===== src/rtl/ex_muldiv_unit_pkg.sv =====
// Shared definitions for the EX-stage iterative multiply/divide unit:
// op codes, FSM state encoding and the default datapath width.
package muldiv_pkg;

    localparam int DATA_WIDTH = 64;

    localparam logic [2:0] OP_MUL   = 3'b000;
    localparam logic [2:0] OP_UMULH = 3'b001;
    localparam logic [2:0] OP_UDIV  = 3'b010;
    localparam logic [2:0] OP_SMULH = 3'b011;
    localparam logic [2:0] OP_SDIV  = 3'b100;

    typedef enum logic [1:0] {
        ST_IDLE = 2'd0,
        ST_RUN  = 2'd1,
        ST_DONE = 2'd2
    } state_t;

endpackage


===== src/rtl/ex_muldiv_unit_if.sv =====
// Request/response bundle between the EX stage (master) and the
// multiply/divide unit (slave).
interface ex_muldiv_unit_if #(
    parameter int DATA_WIDTH = muldiv_pkg::DATA_WIDTH
);
    logic                  start;
    logic [2:0]            op;
    logic [DATA_WIDTH-1:0] operandA;
    logic [DATA_WIDTH-1:0] operandB;
    logic                  flush;
    logic                  stall;
    logic                  done;
    logic [DATA_WIDTH-1:0] result;
    logic                  divByZero;
    logic                  illegalOp;

    modport master (
        output start, op, operandA, operandB, flush,
        input  stall, done, result, divByZero, illegalOp
    );

    modport slave (
        input  start, op, operandA, operandB, flush,
        output stall, done, result, divByZero, illegalOp
    );
endinterface


===== src/rtl/ex_muldiv_unit_sign_fix.sv =====
// Conditional two's-complement negate. Used to take operand magnitudes and
// to restore the sign of the unsigned core's result.
module muldiv_sign_fix #(
    parameter int WIDTH = 64
) (
    input  logic [WIDTH-1:0] i_val,
    input  logic             i_neg,
    output logic [WIDTH-1:0] o_val
);
    // Negate when requested, pass through otherwise.
    always_comb begin
        o_val = i_neg ? (~i_val + WIDTH'(1)) : i_val;
    end
endmodule


===== src/rtl/ex_muldiv_unit.sv =====
// Iterative one-bit-per-cycle multiply/divide unit for the EX stage.
// Multiplies use shift-add into a 2*W accumulator; divides use restoring
// division with the quotient shifting into the low half of the same
// accumulator and the remainder in the high half.
// Optional feature macro: SIGNED_MULDIV_EN enables SMULH and SDIV.
module ex_muldiv_unit
    import muldiv_pkg::*;
#(
    parameter int DATA_WIDTH = muldiv_pkg::DATA_WIDTH
) (
    input  logic              CLOCK,
    input  logic              RESET,
    ex_muldiv_unit_if.slave   bus
);
    localparam int W  = DATA_WIDTH;
    localparam int CW = $clog2(DATA_WIDTH);

    state_t           r_state;
    logic [W-1:0]     r_b;
    logic [W-1:0]     r_a;
    logic [2*W-1:0]   r_acc;
    logic [CW-1:0]    r_cnt;
    logic             r_is_div;
    logic             r_take_hi;
    logic [W-1:0]     r_result;
    logic             r_done;
    logic             r_dz;
    logic             r_il;

    logic             w_accept;
    logic             w_legal;
    logic             w_div;
    logic             w_hi;
    logic [W-1:0]     w_mag_a;
    logic [W-1:0]     w_mag_b;
    logic [W:0]       w_sum;
    logic [2*W-1:0]   w_mul_nxt;
    logic [W:0]       w_rem_sh;
    logic [W:0]       w_trial;
    logic             w_ge;
    logic [2*W-1:0]   w_div_nxt;
    logic [2*W-1:0]   w_acc_nxt;
    logic [2*W-1:0]   w_fin;
    logic [W-1:0]     w_res_val;

    assign w_accept = (r_state == ST_IDLE) && bus.start && !bus.flush;

`ifdef SIGNED_MULDIV_EN
    logic             w_signed_op;
    logic             w_neg_res;
    logic             r_neg;

    assign w_signed_op = (bus.op == OP_SMULH) || (bus.op == OP_SDIV);
    assign w_neg_res   = w_signed_op && (bus.operandA[W-1] ^ bus.operandB[W-1]);
    assign w_legal     = (bus.op == OP_MUL) || (bus.op == OP_UMULH) ||
                         (bus.op == OP_UDIV) || w_signed_op;
    assign w_div       = (bus.op == OP_UDIV) || (bus.op == OP_SDIV);
    assign w_hi        = (bus.op == OP_UMULH) || (bus.op == OP_SMULH);

    muldiv_sign_fix #(.WIDTH(W)) u_fix_a (
        .i_val (bus.operandA),
        .i_neg (w_signed_op && bus.operandA[W-1]),
        .o_val (w_mag_a)
    );
    muldiv_sign_fix #(.WIDTH(W)) u_fix_b (
        .i_val (bus.operandB),
        .i_neg (w_signed_op && bus.operandB[W-1]),
        .o_val (w_mag_b)
    );
    // Negating the full 2W value gives the SMULH high half directly and,
    // since the low half of a negation depends only on low bits, the SDIV
    // quotient in the low half even with the remainder sitting above it.
    muldiv_sign_fix #(.WIDTH(2*W)) u_fix_res (
        .i_val (w_acc_nxt),
        .i_neg (r_neg),
        .o_val (w_fin)
    );

    // Result sign is captured once, when the op is accepted.
    always_ff @(posedge CLOCK) begin
        if (RESET)
            r_neg <= 1'b0;
        else if (w_accept)
            r_neg <= w_neg_res;
    end
`else
    assign w_legal = (bus.op == OP_MUL) || (bus.op == OP_UMULH) || (bus.op == OP_UDIV);
    assign w_div   = (bus.op == OP_UDIV);
    assign w_hi    = (bus.op == OP_UMULH);
    assign w_mag_a = bus.operandA;
    assign w_mag_b = bus.operandB;
    assign w_fin   = w_acc_nxt;
`endif

    // One iteration of the datapath for both multiply and divide.
    always_comb begin
        // Shift-add: add multiplicand into the high half when the current
        // multiplier bit (acc[0]) is set, then shift the whole thing right.
        w_sum     = {1'b0, r_acc[2*W-1:W]} + (r_acc[0] ? {1'b0, r_a} : {(W+1){1'b0}});
        w_mul_nxt = {w_sum, r_acc[W-1:1]};
        // Restoring divide: bring the next dividend bit into the remainder,
        // keep the subtraction only if it did not go negative.
        w_rem_sh  = {r_acc[2*W-1:W], r_acc[W-1]};
        w_trial   = w_rem_sh - {1'b0, r_b};
        w_ge      = !w_trial[W];
        w_div_nxt = {(w_ge ? w_trial[W-1:0] : w_rem_sh[W-1:0]), r_acc[W-2:0], w_ge};
        w_acc_nxt = r_is_div ? w_div_nxt : w_mul_nxt;
        w_res_val = r_take_hi ? w_fin[2*W-1:W] : w_fin[W-1:0];
    end

    // Control FSM and datapath registers.
    always_ff @(posedge CLOCK) begin
        if (RESET) begin
            r_state   <= ST_IDLE;
            r_result  <= '0;
            r_done    <= 1'b0;
            r_dz      <= 1'b0;
            r_il      <= 1'b0;
            r_cnt     <= '0;
            r_a       <= '0;
            r_b       <= '0;
            r_acc     <= '0;
            r_is_div  <= 1'b0;
            r_take_hi <= 1'b0;
        end else if (bus.flush) begin
            r_state <= ST_IDLE;
            r_done  <= 1'b0;
            r_dz    <= 1'b0;
            r_il    <= 1'b0;
        end else begin
            case (r_state)
                ST_IDLE: begin
                    r_done <= 1'b0;
                    if (bus.start) begin
                        r_cnt     <= '0;
                        r_dz      <= 1'b0;
                        r_il      <= 1'b0;
                        r_a       <= w_mag_a;
                        r_b       <= w_mag_b;
                        r_is_div  <= w_div;
                        r_take_hi <= w_hi;
                        r_acc     <= w_div ? {{W{1'b0}}, w_mag_a} : {{W{1'b0}}, w_mag_b};
                        if (!w_legal) begin
                            r_result <= '0;
                            r_il     <= 1'b1;
                            r_done   <= 1'b1;
                            r_state  <= ST_DONE;
                        end else if (w_div && (bus.operandB == '0)) begin
                            r_result <= '0;
                            r_dz     <= 1'b1;
                            r_done   <= 1'b1;
                            r_state  <= ST_DONE;
                        end else begin
                            r_state <= ST_RUN;
                        end
                    end
                end
                ST_RUN: begin
                    r_acc <= w_acc_nxt;
                    r_cnt <= r_cnt + CW'(1);
                    if (r_cnt == CW'(W-1)) begin
                        r_result <= w_res_val;
                        r_done   <= 1'b1;
                        r_state  <= ST_DONE;
                    end
                end
                ST_DONE: begin
                    r_done  <= 1'b0;
                    r_state <= ST_IDLE;
                end
                default: begin
                    r_done  <= 1'b0;
                    r_state <= ST_IDLE;
                end
            endcase
        end
    end

    // Stall covers the accept cycle and every iteration; it drops in DONE
    // so the pipeline captures the result alongside the ALU result.
    assign bus.stall     = !RESET && (w_accept || (r_state == ST_RUN));
    assign bus.done      = r_done;
    assign bus.result    = r_result;
    assign bus.divByZero = r_dz;
    assign bus.illegalOp = r_il;

endmodule


===== src/flat_wrapper.sv =====
// flat-port wrapper written by rule: the top's interface ports become plain ports
module ex_muldiv_unit_flat import muldiv_pkg::*;
#(
    parameter int DATA_WIDTH = muldiv_pkg::DATA_WIDTH
)
  (CLOCK, RESET, bus_start, bus_op, bus_operandA, bus_operandB, bus_flush, bus_stall, bus_done, bus_result, bus_divByZero, bus_illegalOp);
  ex_muldiv_unit_if #(.DATA_WIDTH(DATA_WIDTH)) bus_i ();
  input  logic CLOCK;
  input  logic RESET;
  input wire logic [$bits(bus_i.start)-1:0] bus_start;
  input wire logic [$bits(bus_i.op)-1:0] bus_op;
  input wire logic [$bits(bus_i.operandA)-1:0] bus_operandA;
  input wire logic [$bits(bus_i.operandB)-1:0] bus_operandB;
  input wire logic [$bits(bus_i.flush)-1:0] bus_flush;
  output wire logic [$bits(bus_i.stall)-1:0] bus_stall;
  output wire logic [$bits(bus_i.done)-1:0] bus_done;
  output wire logic [$bits(bus_i.result)-1:0] bus_result;
  output wire logic [$bits(bus_i.divByZero)-1:0] bus_divByZero;
  output wire logic [$bits(bus_i.illegalOp)-1:0] bus_illegalOp;
  assign bus_i.start = bus_start;
  assign bus_i.op = bus_op;
  assign bus_i.operandA = bus_operandA;
  assign bus_i.operandB = bus_operandB;
  assign bus_i.flush = bus_flush;
  assign bus_stall = bus_i.stall;
  assign bus_done = bus_i.done;
  assign bus_result = bus_i.result;
  assign bus_divByZero = bus_i.divByZero;
  assign bus_illegalOp = bus_i.illegalOp;
  ex_muldiv_unit #(.DATA_WIDTH(DATA_WIDTH)) u_core (.CLOCK(CLOCK), .RESET(RESET), .bus(bus_i));
endmodule

===== config.mk =====
export PLATFORM = ihp-sg13g2
export DESIGN_NAME = ex_muldiv_unit_flat
export DESIGN_NICKNAME = d
export VERILOG_FILES = /design/src/rtl/ex_muldiv_unit_pkg.sv /design/src/rtl/ex_muldiv_unit_if.sv /design/src/rtl/ex_muldiv_unit_sign_fix.sv /design/src/rtl/ex_muldiv_unit.sv /design/src/flat_wrapper.sv
export SDC_FILE = /design/constraint.sdc
export NUM_CORES = 1
export LEC_CHECK = 0
export ABC_CLOCK_PERIOD_IN_PS = 2200
export BUFFER_PORTS_ARGS = -buffer_cell sg13g2_buf_2
export CAP_MARGIN = 20
export CORE_MARGIN = 20
export CORE_UTILIZATION = 33
export DETAILED_ROUTE_END_ITERATION = 7
export GPL_TIMING_DRIVEN = 0
export PLACE_DENSITY = 0.5
export SYNTH_ARGS = -nofsm -noshare
export SYNTH_HDL_FRONTEND = slang
export SYNTH_SLANG_ARGS = --single-unit

===== constraint.sdc =====
create_clock -name CLOCK -period 2.2 [get_ports CLOCK]
set_input_delay 0.11 -clock CLOCK [delete_from_list [all_inputs] [get_ports CLOCK]]
set_output_delay 0.11 -clock CLOCK [all_outputs]
set_load 0.005 [all_outputs]

# Word level (Yosys, flattened, before mapping)
# Index checks and enable logic that the tools add are counted.
word_totals:
  ff_bits: 333
  inputBits: 135
  wordCells: 68
op_classes:
  addsub: 3
  n_eq_ne: 7
  mux: 26
  n_bitwise: 1
  n_reduce_logical: 20
ops:
  columns: ["operator", "n"]
  rows:
  - ["2-to-1 mux 64 bit", 8]
  - ["2-to-1 mux 128 bit", 2]
  - ["case mux 128 bit (2 select lines)", 1]
  - ["case mux 64 bit (2 select lines)", 1]
  - ["adder 64 x 65 -> 65 bit", 1]
  - ["subtractor 65 x 64 -> 65 bit", 1]
  - ["logical NOT 64 bit", 1]
  - ["case mux 6 bit (2 select lines)", 1]
  - ["2-to-1 mux 2 bit", 4]
  - ["adder 6 x 1 -> 6 bit (second input constant)", 1]
  - ["== test 6 bit (second input constant)", 1]
  - ["2-to-1 mux 1 bit", 6]
  - ["2-to-1 mux 6 bit", 1]
  - ["AND reduction 3 bit", 2]
  - ["AND reduction 5 bit", 1]
  - ["logical AND 1 bit", 4]
  - ["case mux 2 bit (2 select lines)", 1]
  - ["AND reduction 2 bit", 2]
  - ["== test 3 x 1 -> 1 bit (second input constant)", 1]
  - ["== test 3 x 2 -> 1 bit (second input constant)", 1]
  - ["logical NOT 1 bit", 3]
  - ["logical NOT 3 bit", 1]
  - ["logical OR 1 bit", 3]
  - ["!= test 3 bit (second input constant)", 1]
  - ["8 further kinds", 8]

# Logic depth before layout (Yosys ltp)
logic_depth:
  depth_word: 6
  depth_mapped: 22

# Worst setup path after synthesis
# No wires, ideal clock.
synth_path:
  path_type: "register to register"
  start: "reg u_core.r_b[21]"
  end: "reg u_core.r_acc[106]"
  setup_ns: 0.119
  t_arrival_ns: 2.291
  t_required_ns: 2.081
  setup_slack_ns: -0.210
  stages_incl_launch_ff: 23
  path_buffers: 8
  path_cell_list: "dfrbpq_1 buf_4 nor2b_1 o21ai_1 a221oi_1 a21o_1 buf_4 and4_1 buf_4 a221oi_1 or4_1 buf_2 nand3_1 buf_4 a221oi_1 nand3b_1 buf_8 buf_16 buf_16 nand2_1 xor2_1 a21oi_1 a21o_1"
synth_via:
  elab_chain_len: 4
synth_rtl:
  columns: ["element", "line", "rtl"]
  rows:
  - ["start: declaration", "ex_muldiv_unit.sv:19", "logic [W-1:0] r_b;"]
  - ["start signal: assignment", "ex_muldiv_unit.sv:139", "r_b <= w_mag_b;"]
  - ["subtractor 65 x 64 -> 65 bit", "ex_muldiv_unit.sv:104", "w_trial = w_rem_sh - {1'b0, r_b};"]
  - ["2-to-1 mux 64 bit", "ex_muldiv_unit.sv:106", "w_div_nxt = {(w_ge ? w_trial[W-1:0] : w_rem_sh[W-1:0]), r_acc[W-2:0], w_ge};"]
  - ["2-to-1 mux 128 bit", "ex_muldiv_unit.sv:107", "w_acc_nxt = r_is_div ? w_div_nxt : w_mul_nxt;"]
  - ["case mux 128 bit (2 select lines)", "ex_muldiv_unit.sv:131", "case (r_state)"]
  - ["end signal: assignment", "ex_muldiv_unit.sv:142", "r_acc <= w_div ? {{W{1'b0}}, w_mag_a} : {{W{1'b0}}, w_mag_b};"]
  - ["end signal: assignment", "ex_muldiv_unit.sv:159", "r_acc <= w_acc_nxt;"]
  - ["end: declaration", "ex_muldiv_unit.sv:21", "logic [2*W-1:0] r_acc;"]
# Every way passes these cells.
# A chain may end at the register's enable or synchronous reset.

# Final worst setup path
layout_path:
  start: "reg u_core.r_acc[95]"
  end: "reg u_core.r_result[31], in the netlist u_core.bus.result[31]"
layout_via:
  elab_chain_len: 6
  elab_cells_between_ends: 7
  cone_classes: "2 x add/sub; 5 x mux"
layout_rtl:
  columns: ["element", "line", "rtl"]
  rows:
  - ["subtractor 65 x 64 -> 65 bit", "ex_muldiv_unit.sv:104", null]
  - ["2-to-1 mux 64 bit", "ex_muldiv_unit.sv:106", null]
  - ["2-to-1 mux 128 bit *", "ex_muldiv_unit.sv:107", null]
  - ["2-to-1 mux 64 bit *", "ex_muldiv_unit.sv:108", "w_res_val = r_take_hi ? w_fin[2*W-1:W] : w_fin[W-1:0];"]
  - ["2-to-1 mux 64 bit *", "ex_muldiv_unit.sv:161", "if (r_cnt == CW'(W-1)) begin"]
  - ["case mux 64 bit (2 select lines) *", "ex_muldiv_unit.sv:131", null]
  - ["end signal: assignment", "ex_muldiv_unit.sv:162", "r_result <= w_res_val;"]
  - ["end: declaration", "ex_muldiv_unit.sv:25", "logic [W-1:0] r_result;"]
# Every way passes the cells marked *; elsewhere a longest branch is shown, timed or not. The select of a mux whose other input is x is not followed.

==> results.sh <==
export IMPL_drv_fanout=0
export IMPL_critPathMaxFanout=5
export IMPL_final_cell_count_no_fill=5388
export IMPL_end_kind="flop"
export IMPL_p_per_area_mw_per_mm2=252
export IMPL_io_pins=203
export IMPL_placed_cells=5073
export IMPL_wl_metal3_um=109000
export IMPL_grt_util_all_layers=0.151
export IMPL_layout_drive_gt1_share=0.123
export IMPL_slew_violations=0
export IMPL_dr_pass1_iters=5
export IMPL_total_power_w=0.0171
export IMPL_post_route_period_util=1.69
export IMPL_gp_congestion=0.537
export IMPL_grt_pass1_wl_um=311000
export IMPL_cp_common_cell="buf_1"
export IMPL_fmax_mhz=269
export IMPL_die_area_mm2=0.194
export IMPL_clock_path_buffers=3
export IMPL_worst_slew_pin_slew_ns=0.726
export IMPL_synth_seq_cells=333
export IMPL_rsz0062_at_grt="yes"
export IMPL_synthCells=4258
export IMPL_final_core_util=0.427
export IMPL_dr_total_vias=35400
export IMPL_arrival_ns=3.90
export IMPL_crit_required_ns=2.38
export IMPL_dr_first_iter_drc_count=3411
export IMPL_fin_ws_ns=-1.52
export IMPL_cts_buffers=51
export IMPL_ant_nets=0
export IMPL_clk_pin_slew_worst_paths_ns=0.03
export IMPL_critPathMaxStageDelay_ns=0.22
export IMPL_cp_start_kind="flop"
export IMPL_relSlewSlack=0.710
export IMPL_floorplan_initialDensity=0.334
export IMPL_port_buffers=200
export IMPL_ctsHtreeMaxLevel=3
export IMPL_routed_wl_um=234000
export IMPL_setup_viol=132
export IMPL_failed_checks="negative setup slack"
export IMPL_multi_input_area_mm2=0.0319
export IMPL_die_h_um=441
export IMPL_peakVddDrop_v=0.0117
export IMPL_p_leak_nw=6040
export IMPL_fin_worst_hold_slack_ns=0.0718
export IMPL_ys_warn_count=1
export IMPL_crit_type="reg2reg"
export IMPL_grt_antenna_before_repair=4
export IMPL_drc_errors=0
export IMPL_core_area_mm2=0.159
export IMPL_outcome="finished, violations left"
export IMPL_clock_sinks=333
export IMPL_well_tap_count=0
export IMPL_std_cell_rows=105
export IMPL_grt_ovfl_total=0
export IMPL_cts_tree="built"
export IMPL_synth_area_mm2=0.0531
export IMPL_ys_types=39
export IMPL_hold_viol=0
export IMPL_min_period_ns=3.72
export IMPL_slowest_stage="dfrbpq_2"
export IMPL_synth_seq_area_share=0.308
export IMPL_n_fill_cell=10200
export IMPL_fin_worst_skew_ns=0.0126
export IMPL_metal2_length_um=101000
export IMPL_maxCapViolCount=0
export IMPL_grt_pass1_vias=33300
export IMPL_hpwl_um=191000
export IMPL_postSynthAreaPerCell_um2=12.5
export IMPL_hold_class="in2reg"
export IMPL_final_seq_area_mm2=0.0163
export IMPL_wl_metal4_um=20000
export IMPL_nets=5517
export IMPL_grt_max_degree=9
export IMPL_areaGrowthSynthToFinish_pct=27.8
export IMPL_root_buffer="buf_16"
export IMPL_via_per_inst=6.56
export IMPL_clk_insertion_delay_late_ns=0.31
export IMPL_antenna_cells=0
export IMPL_die_w_um=441
export IMPL_wl_per_cell_um=43.5
==> report_power, final <==
group | total, W | switching (W) | internal, W
clock network | 0.00603 | 0.00225 | 0.00377
logic | 0.00258 | 0.00160 | 0.000978
registers | 0.00850 | 0.0000785 | 0.00842
==> registers in the layout, indices dropped and copies added, names as in the netlist <==
register              count
u_core.r_acc            128
u_core.bus.result        64
u_core.r_a               64
u_core.r_b               64
u_core.r_cnt              6
u_core.r_state            2
u_core.bus.divByZero      1
u_core.bus.done           1
u_core.bus.illegalOp      1
u_core.r_is_div           1
u_core.r_take_hi          1
==> stage by stage <==
step	setup WS [ns]	TNS [ns]	instance area (um2)
finish	-1.52	-183.65	67800
global route	-1.69	-207.60	67800
CTS	-1.50	-178.09	66700
detailed placement	-4.75	-513.22	59400
global placement	-2.20	-271.41	57400
floorplan	-0.192	-16.38	55600
==> path summary, 6_finish.rpt <==
| path | start | end | slack (ns) | cells past startpoint |
|---|---|---|---|---|
| setup / recovery | u_core.r_acc[95] | u_core.bus.result[31] | -1.52 | 34 |
| hold / removal | bus_operandB[33] | u_core.r_b[33] | 0.07 | 3 |
| setup reg to reg | u_core.r_acc[95] | u_core.bus.result[31] | -1.52 | 34 |
| hold reg to reg | u_core.r_cnt[5] | u_core.r_cnt[5] | 0.29 | 2 |
==> critical path, delay by kind of cell (launching register included) <==
kind	cells	cell delay, ns
AND/OR/NAND/NOR	9	1.22
AO/OA/AOI/OAI	3	0.34
XOR/XNOR	2	0.18
buffers and inverters	20	1.63
flip-flops	1	0.22
==> synth_stat cells <==
master	instances	area, um2
inv_1	127	691
a21oi_1	486	4410
nor4_1	36	392
o21ai_1	378	3430
a21o_1	62	787
nand3_1	128	1160
nand2b_1	98	889
nand2_1	719	5220
buf_2	117	1060
and2_1	54	490
inv_2	2	14.5
nor3_1	79	717
nor4_2	4	87.1
buf_16	3	136
buf_1	359	2610
nor2_2	1	10.9
xnor2_1	201	2920
a221oi_1	61	885
or2_1	38	345
tiehi	1	7.26
and3_1	12	152
mux2_1	82	1490
nor2b_1	149	1350
buf_8	13	307
xor2_1	95	1380
nand2_2	2	21.8
nand2b_2	4	58.1
or3_1	16	203
and4_1	10	145
dfrbpq_1	333	16300
nand4_1	33	359
nand3b_1	16	203
nor3_2	4	65.3
nor2_1	342	2480
a21oi_2	8	116
nor2b_2	1	12.7
buf_4	30	435
a22oi_1	146	1580
or4_1	8	116
==> cells in the final DEF, fill, tap and decap left out, types with 55 or more instances in the layout <==
cell and n:
tiehi 333, dlygate4sd3_1 123, a21o_1 62, xnor2_1 201, nand2_1 666, a22oi_1 146
mux2_1 82, buf_1 666, inv_1 127, buf_16 106, nor2_1 337, xor2_1 95
a21oi_1 467, a221oi_1 61, dfrbpq_1 325, nand2b_1 98, o21ai_1 378, nor3_1 73
nand2_2 55, nor2b_1 143, nand3_1 128, buf_2 334
==> per-layer routing <==
metal	track usage	vias up	share of wire
Metal2	0.335	16800	0.43
Metal5	0.00677	-	0.015
Metal1	-	16400	-
Metal4	0.0125	146	0.086
Metal3	0.257	1934	0.47
==> area by class of cell <==
| cell class | instances | share of cell area |
|---|---|---|
| multi-input combinational | 3273 | 0.471 |
| timing repair buffer | 758 | 0.132 |
| clock inverter | 2 | 0.000187 |
| sequential | 333 | 0.241 |
| buffer | 503 | 0.0725 |
| clock buffer | 57 | 0.0381 |
| inverter | 129 | 0.0104 |
| tie | 333 | 0.0356 |
==> repair_timing <==
item / in CTS / in global routing
pin swaps: 49 / 56
setup endpoints to repair: 233 / 161
hold buffers: 123 / 0
gates resized for setup: 256 / 110
hold endpoints to repair: 123 / 0
setup buffers: 97 / 95
==> kinds of logic (layout without fill, tap and decap cells) <==
group                     after synthesis  in the layout  synth area share
other                                   1            333          0.000137
buffers and inverters                 651           1449            0.0990
DFF                                   333            333             0.308
xor gates and xnor gates              296            296            0.0810
muxes                                  82             82            0.0280
and+or+nand+nor                      1754           1754             0.273
AOI/OAI and AO/OA                    1141           1141             0.211
(Power assumes the default switching activity.)
